**src/rtl/rob_dispatch_alloc.sv**
```systemverilog
// Reorder buffer: multi-slot dispatch allocation, completion tracking, in-order multi-slot retire.
// Latency: dispatch->retire min 2 cycles; completion visible to retire one cycle after its edge.
// Backpressure: disp_ready drops when fewer than DISP_WIDTH slots are free; retire has no ready.
//
// Ports:
//   clk, rst_n                  core clock, async active-low reset
//   disp_valid/entry/ready/idx  dispatch request, payloads, accept, allocated indices (comb)
//   cmpl_valid/cmpl_idx         execution-complete strobe and ROB index
//   flush                       discard every in-flight entry at the next edge
//   ret_valid/entry/idx         retiring slots, oldest in slot 0
//   count/empty/full            occupancy status
module rob_dispatch_alloc #(
  parameter int DEPTH      = 16,
  parameter int DISP_WIDTH = 2,
  parameter int RET_WIDTH  = 2,
  parameter int ENTRY_W    = 64,
  parameter int IDX_W      = $clog2(DEPTH)
) (
  input  logic                          clk,
  input  logic                          rst_n,
  input  logic [DISP_WIDTH-1:0]         disp_valid,
  input  logic [DISP_WIDTH*ENTRY_W-1:0] disp_entry,
  output logic                          disp_ready,
  output logic [DISP_WIDTH*IDX_W-1:0]   disp_idx,
  input  logic                          cmpl_valid,
  input  logic [IDX_W-1:0]              cmpl_idx,
  input  logic                          flush,
  output logic [RET_WIDTH-1:0]          ret_valid,
  output logic [RET_WIDTH*ENTRY_W-1:0]  ret_entry,
  output logic [RET_WIDTH*IDX_W-1:0]    ret_idx,
  output logic [IDX_W:0]                count,
  output logic                          empty,
  output logic                          full
);

  // Pointers carry one extra wrap bit above the index.
  typedef logic [IDX_W:0] ptr_t;
  localparam ptr_t DEPTH_P = ptr_t'(DEPTH);

  ptr_t               head_q, head_d;
  ptr_t               tail_q, tail_d;
  logic [DEPTH-1:0]   valid_q, valid_d;
  logic [DEPTH-1:0]   done_q, done_d;
  logic [ENTRY_W-1:0] payload_q [DEPTH];

  logic [IDX_W-1:0]      disp_slot [DISP_WIDTH];
  logic [IDX_W-1:0]      ret_slot  [RET_WIDTH];
  logic [DISP_WIDTH-1:0] disp_take;
  logic                  disp_fire;
  ptr_t                  n_disp;
  ptr_t                  n_ret;
  ptr_t                  free_slots;

  assign count      = tail_q - head_q;
  assign empty      = (head_q == tail_q);
  assign full       = (head_q[IDX_W-1:0] == tail_q[IDX_W-1:0]) && (head_q[IDX_W] != tail_q[IDX_W]);
  assign free_slots = DEPTH_P - count;
  // Occupancy only: slots freed by this cycle's retirement are not offered.
  assign disp_ready = (free_slots >= ptr_t'(DISP_WIDTH));

  // Dispatch: only the leading contiguous run of valid slots is taken.
  always_comb begin
    logic run;
    run       = 1'b1;
    n_disp    = '0;
    disp_fire = disp_ready && disp_valid[0] && !flush;
    disp_take = '0;
    disp_idx  = '0;
    for (int i = 0; i < DISP_WIDTH; i++) begin
      disp_slot[i]                  = tail_q[IDX_W-1:0] + IDX_W'(i);
      disp_idx[i*IDX_W +: IDX_W]    = disp_slot[i];
      run                           = run & disp_valid[i];
      disp_take[i]                  = run & disp_fire;
      n_disp                        = n_disp + ptr_t'(disp_take[i]);
    end
  end

  always_comb begin
    for (int k = 0; k < RET_WIDTH; k++) begin
      ret_slot[k] = head_q[IDX_W-1:0] + IDX_W'(k);
    end
  end

  // Retire: a slot is eligible only while every older slot from head is also retiring.
  always_comb begin
    logic run;
    run       = 1'b1;
    n_ret     = '0;
    ret_valid = '0;
    ret_entry = '0;
    ret_idx   = '0;
    for (int k = 0; k < RET_WIDTH; k++) begin
      run                              = run & valid_q[ret_slot[k]] & done_q[ret_slot[k]];
      ret_valid[k]                     = run & !flush;
      ret_idx[k*IDX_W +: IDX_W]        = ret_slot[k];
      ret_entry[k*ENTRY_W +: ENTRY_W]  = payload_q[ret_slot[k]];
      n_ret                            = n_ret + ptr_t'(ret_valid[k]);
    end
  end

  // Next state. Completion is applied before the retire clear so a redundant
  // completion of a retiring entry cannot leave a stale done bit behind.
  always_comb begin
    head_d  = head_q;
    tail_d  = tail_q;
    valid_d = valid_q;
    done_d  = done_q;
    if (flush) begin
      head_d  = '0;
      tail_d  = '0;
      valid_d = '0;
      done_d  = '0;
    end else begin
      if (cmpl_valid && valid_q[cmpl_idx]) begin
        done_d[cmpl_idx] = 1'b1;
      end
      for (int k = 0; k < RET_WIDTH; k++) begin
        if (ret_valid[k]) begin
          valid_d[ret_slot[k]] = 1'b0;
          done_d[ret_slot[k]]  = 1'b0;
        end
      end
      for (int i = 0; i < DISP_WIDTH; i++) begin
        if (disp_take[i]) begin
          valid_d[disp_slot[i]] = 1'b1;
          done_d[disp_slot[i]]  = 1'b0;
        end
      end
      head_d = head_q + n_ret;
      tail_d = tail_q + n_disp;
    end
  end

  always_ff @(posedge clk or negedge rst_n) begin
    if (!rst_n) begin
      head_q  <= '0;
      tail_q  <= '0;
      valid_q <= '0;
      done_q  <= '0;
    end else begin
      head_q  <= head_d;
      tail_q  <= tail_d;
      valid_q <= valid_d;
      done_q  <= done_d;
    end
  end

  // Payload storage carries no reset; valid bits gate everything read from it.
  always_ff @(posedge clk) begin
    for (int i = 0; i < DISP_WIDTH; i++) begin
      if (disp_take[i]) begin
        payload_q[disp_slot[i]] <= disp_entry[i*ENTRY_W +: ENTRY_W];
      end
    end
  end

endmodule

```
**config.mk**
```make
export PLATFORM = asap7
export DESIGN_NAME = rob_dispatch_alloc
export DESIGN_NICKNAME = d
export VERILOG_FILES = /design/src/rtl/rob_dispatch_alloc.sv
export SDC_FILE = /design/constraint.sdc
export NUM_CORES = 2
export LEC_CHECK = 0
export BUFFER_PORTS_ARGS = -buffer_cell BUFx4_ASAP7_75t_R
export CORE_MARGIN = 2
export CORE_UTILIZATION = 50
export CORNER = BC
export CTS_BUF_LIST = BUFx4_ASAP7_75t_R BUFx8_ASAP7_75t_R BUFx16f_ASAP7_75t_R
export DETAILED_ROUTE_END_ITERATION = 7
export MAX_ROUTING_LAYER = M5
export PLACE_DENSITY_LB_ADDON = 0.05
export SETUP_SLACK_MARGIN = 20.0
export SLEW_MARGIN = 10
export SYNTH_ARGS = -nofsm -noshare
export SYNTH_HDL_FRONTEND = slang
export SYNTH_SLANG_ARGS = --single-unit
```
**constraint.sdc**
```tcl
# times in ps, capacitances in fF
create_clock -name clk -period 620 [get_ports clk]
set_input_delay 124 -clock clk [delete_from_list [all_inputs] [get_ports clk]]
set_output_delay 124 -clock clk [all_outputs]
set_load 1 [all_outputs]
```
Word level (Yosys, flattened, before mapping):

Memories as Yosys holds them, arrays and structs flattened.
Cells that the tools add are included.

* bits in writable memories: 1024
* output and inout bits: 154
* bits in latches: 0
* register bits: 42
* memory bits (read-only): 0
* logic and storage cells: 102
* bits of input ports: 138
* memories: 1

* mux-type cells: 44
* $lt $le $gt $ge: 11
* eq/ne operators: 3
* $add $sub $neg: 8
* reductions and logical operators: 10
* $mul: 0
* bitwise logic cells: 21
* divide/modulo/power cells: 0
* shifts and indexed selects: 0

Memories
* payload_q: words 16, bits a word 64, rd ports 2, clocked after Yosys merged registers in 0, write ports 2, RTL line 44 `logic [ENTRY_W-1:0] payload_q [DEPTH];`

Operators by type and width (number)
* 2-to-1 mux 16 bit: 18
* AND 16 bit: 6
* NOT 16 bit: 4
* bitwise OR 16 bit: 3
* less-than comparator 4 x 5 -> 1 bit, second input constant: 5
* binary-select mux 1 bit (select 4 bit): 5
* demux 1 bit (select 4 bit): 5
* >= comparator 4 x 1 -> 1 bit, second input constant: 5
* 2-to-1 mux 1 bit: 14
* adder 5 x 2 -> 5 bit: 2
* 2-to-1 mux 5 bit: 2
* logical AND 1 bit: 9
* adder 4 x 1 -> 4 bit, second input constant: 2
* AND 1 bit: 8
* == test 5 bit: 1
* >= comparator 5 x 2 -> 1 bit, second input constant: 1
* subtractor 5 bit: 1
* subtractor 5 bit, first input constant: 1
* adder 1 x 1 -> 2 bit: 2
* == test 4 bit: 1
* logical NOT 1 bit: 1
* != test 1 bit: 1

Longest topological paths before layout:

* depth after elaboration: 19
* gate-level depth with buffers: 19
* mapped depth without buffers: 11

Worst setup path before layout:

No wires, ideal clock.

* path type: reg2out
* start point: register head_q[0]
* end point: output disp_ready
* arrival time: 395.5 ps
* cell stages (with the launch flop): 17
* path slack: 100.5 ps
* path buffers: 7
* cells stage by stage: DFFASRHQNx1 BUFx6f INVx1 BUFx2 BUFx2 BUFx2 BUFx2 AND2x2 FAx1 OA22x2 AO221x1 AO21x1 AND2x2 AND2x4 INVx3 BUFx2 BUFx3

* longest elaborated chain between the ends: 3

RTL lines
* start, declared: RTL line 40 `ptr_t head_q, head_d;`
* start signal, assigned: RTL line 136 `head_q <= '0;`
* start signal, assigned: RTL line 141 `head_q <= head_d;`
* subtractor 5 bit: RTL line 54 `assign count = tail_q - head_q;`
* subtractor 5 bit: RTL line 57 `assign free_slots = DEPTH_P - count;`
* >= comparator 5 x 2 -> 1 bit: RTL line 59 `assign disp_ready = (free_slots >= ptr_t'(DISP_WIDTH));`
* end, declared: RTL line 23 `output logic disp_ready,`

No other way between the ends.

Worst setup path after layout:

* start point: register head_q[1]
* end point: output ret_entry[15]

* longest elaborated chain between the ends: 1

RTL lines
* memory (16 x 64 bit)
* end, declared: RTL line 29 `output logic [RET_WIDTH*ENTRY_W-1:0] ret_entry,`

No other way between the ends.

==> metrics.txt <==
Worst-path clk slew=~15 ps; CORE AREA=~2100 sq um; outcome=finished, violations left; number of global-route vias before repair=73,825; # DRC=0; final setup fails=18; commonest non-fill, non-tap cells in the layout=1,183 x AO21x1, 1,024 x DFFHQNx1, 828 x NAND2x1; setup TNS=-458 ps; Hold Path Class=flop to flop; Die Area=around 2500 sq um; XOR/XNOR Fraction of Synth Area=0.00262; Yosys cell types=47; CTS Buffer Depth=3; I/O Pins=slightly below 300; fillers=11,086; final WL=roughly 38 mm; worst slew pin tran=about 480 ps; # rows=about 170; asr flop ratio synth=0.0394; # nets final=around 8,400; clock latency on the worst-skew pair=between 80 and 90 ps; WP data required=496 ps; largest net degree at the start of global routing=165; CTS Sinks=1,066; hold wc startpoint=payload_q[15][0]; H-tree levels=2; DRT Pass-1 Iters=5; grt total ovfl=0; worst setup path start=head_q[1]; Slew HR=-0.486; Power Density=7690 nW/um^2; ANT cells=0; crit path capture type=output pin; main combinational cell family by area after synthesis=compound AO/OA/AOI/OAI gates; Die Span X=49.8 microns; DRT iter0 DRCs=between 2,000 and 3,000; initial core utilization=0.503; Critical R2R Launch=head_q[3]; first-pass GRT wire length=around 52 mm; WL per Instance=roughly 4.3 microns; Crit Path Class=flop to output pin; most common cell after layout, fill and taps aside=AO21x1; WHS=35.1 ps; crit start category=flop; Compound-Gate Fraction of Synth Area=0.411; failing checks=slew limit, setup timing; DR vias=just over 90,000; Adder-Cell Fraction of Synth Area=0.000194; min Tclk post-route=between 600 and 700 ps; Final Slew Violations=86; fraction of layout cells with a size suffix above 1=0.343; fmax=1530 MHz; vias per cell=slightly above 10; final cell count without fillers=about 8,800; Seq/Total Area, Yosys=0.300; FF+latch count, synth=roughly 1,100; Max VDD drop=about 3500 uV; max-cap violations=0; crit path max fanout=127; Simple-Gate Fraction of Synth Area=0.180; Root Buffer Master=BUFx16f; Synth Flop Type=DFFHQNx1; cts hold-fix bufs=0; Final WS setup=-34.5 ps; Post-DRT Antenna Nets=0; Ys Warns=1; dpl cells=slightly below 9,000; post-synthesis area per instance=0.120 sq um; RSZ-0062 raised after global routing=no; CTS tree=done; clock skew=11.8 ps; synthesized area=about 1100 sq um; Tcrit/Tclk final=1.06; gr usage total=0.226; Leak=770 nW; RePlAce Congestion=0.656; reg2reg setup slack=slightly below 50 ps; arrival time at the worst endpoint=roughly 530 ps; DP HPWL=21.7 mm; cell count after synthesis=approximately 8,800; Die Y=roughly 50 microns; Inserted Clock Buffers=60; final hold vios=0; area delta synth->final=1.20%; number of port buffers=between 200 and 300
[metal layers]
layer | global-route usage | up-vias | routed length, microns
M2 | 0.420 | 51506 | 13700
M4 | 0.0389 | 569 | 5090
M3 | 0.356 | 8405 | 18200
M6 | - | 0 | 0
M1 | - | 30047 | -
M7 | - | - | 0
M5 | 0.0244 | 0 | 865
[per-stage QoR]
stage | instance area (sq um) | setup slack [ps] | power [mW] | util
floorplan | 1050 | 100 | 5.58 | -
global placement | 1030 | 52.6 | 6.07 | 0.495
detailed placement | 1030 | 45.0 | 6.09 | 0.496
CTS | 1060 | 23.2 | 8.15 | 0.508
global route | 1060 | 21.6 | 8.35 | 0.509
finish | 1060 | -34.5 | 8.17 | 0.509
[sequential cells by signal (all words and copies together), names as in the netlist]
signal and cells:
payload_q 1024, done_q 16, valid_q 16, head_q 5, tail_q 5
[cells in the mapped netlist, types with 3 or more instances]
library cell  count  area, sq um
DFFHQNx1       1024          299
DFFASRHQNx1      42         15.9
XOR2x2            4        0.642
NOR2x1          529         46.3
OA22x2          571         83.3
AOI211x1          6         1.05
AOI22x1          90         13.1
INVx1           661         28.9
AND3x1           89         7.79
OA211x2         624         72.8
OAI21x1          74         8.63
OR2x2             9        0.787
BUFx2           882         64.3
BUFx12f           5         1.31
AOI21x1         233         27.2
AO221x1         240         35.0
AND4x1           17         1.74
BUFx4f           18         2.10
OA21x2          438         44.7
NAND2x1         837         73.2
AO22x1          106         13.9
OR3x1            86         7.52
AO32x1          229         26.7
OR4x1            10         1.02
AO21x1         1189          104
AND2x2          564         49.3
NOR3x1            3        0.481
XNOR2x2          11         1.76
BUFx6f           21         3.06
BUFx3           135         11.8
[path summary, 6_finish.rpt]
kind | end | cells after the start
max in group asynchronous | valid_q[15] | 1
min | payload_q[15][0] | 1
min in group asynchronous | valid_q[11] | 1
max reg2reg | payload_q[9][27] | 9
max | ret_entry[15] | 9
min reg2reg | payload_q[15][0] | 1
[what timing repair did]
action / 4_1_cts / 5_1_grt
endpoints found under the setup margin: 57 / 37
resized for setup: 3 / 7
setup buffers: 3 / 4
cloned: 1 / 0
pin swaps: 1 / 0
[cells by family (layout without fill, tap and decap cells)]
| family | Yosys count | after routing |
|---|---|---|
| adders and majority gates | 1 | 1 |
| DFF | 1066 | 1066 |
| xor gates and xnor gates | 17 | 18 |
| AOI/OAI and AO/OA | 3805 | 3805 |
| other | 1 | 42 |
| buffers and inverters | 1727 | 1273 |
| and+or+nand+nor | 2153 | 2153 |
[critical path, stage by stage, from the launching register on]
cell         delay, ps
DFFASRHQNx1         44
BUFx3               24
BUFx3               24
BUFx6f              30
AND2x2              66
AO21x1              21
OA211x2             24
OR3x1               25
OAI21x1              8
BUFx4               26
[cell type report]
| class | instances | area (sq um) | area share |
|---|---|---|---|
| Clock buffer | 85 | 23.8 | 0.0224 |
| Inverter | 666 | 29.5 | 0.0278 |
| Tie cell | 42 | 1.84 | 0.00173 |
| Tap cell | 423 | 12.3 | 0.0116 |
| Sequential cell | 1066 | 315 | 0.296 |
| Timing Repair Buffer | 496 | 53.4 | 0.0503 |
| Clock inverter | 26 | 2.51 | 0.00236 |
| Multi-Input combinational cell | 5977 | 625 | 0.588 |
[report_power, final]
part           total (mW)  switching (mW)  internal [mW]
Sequential           3.54           0.305           3.24
Clock                2.15            1.05           1.10
Combinational        2.48            1.00           1.48
No activity file was read; power rests on OpenSTA's default activity.
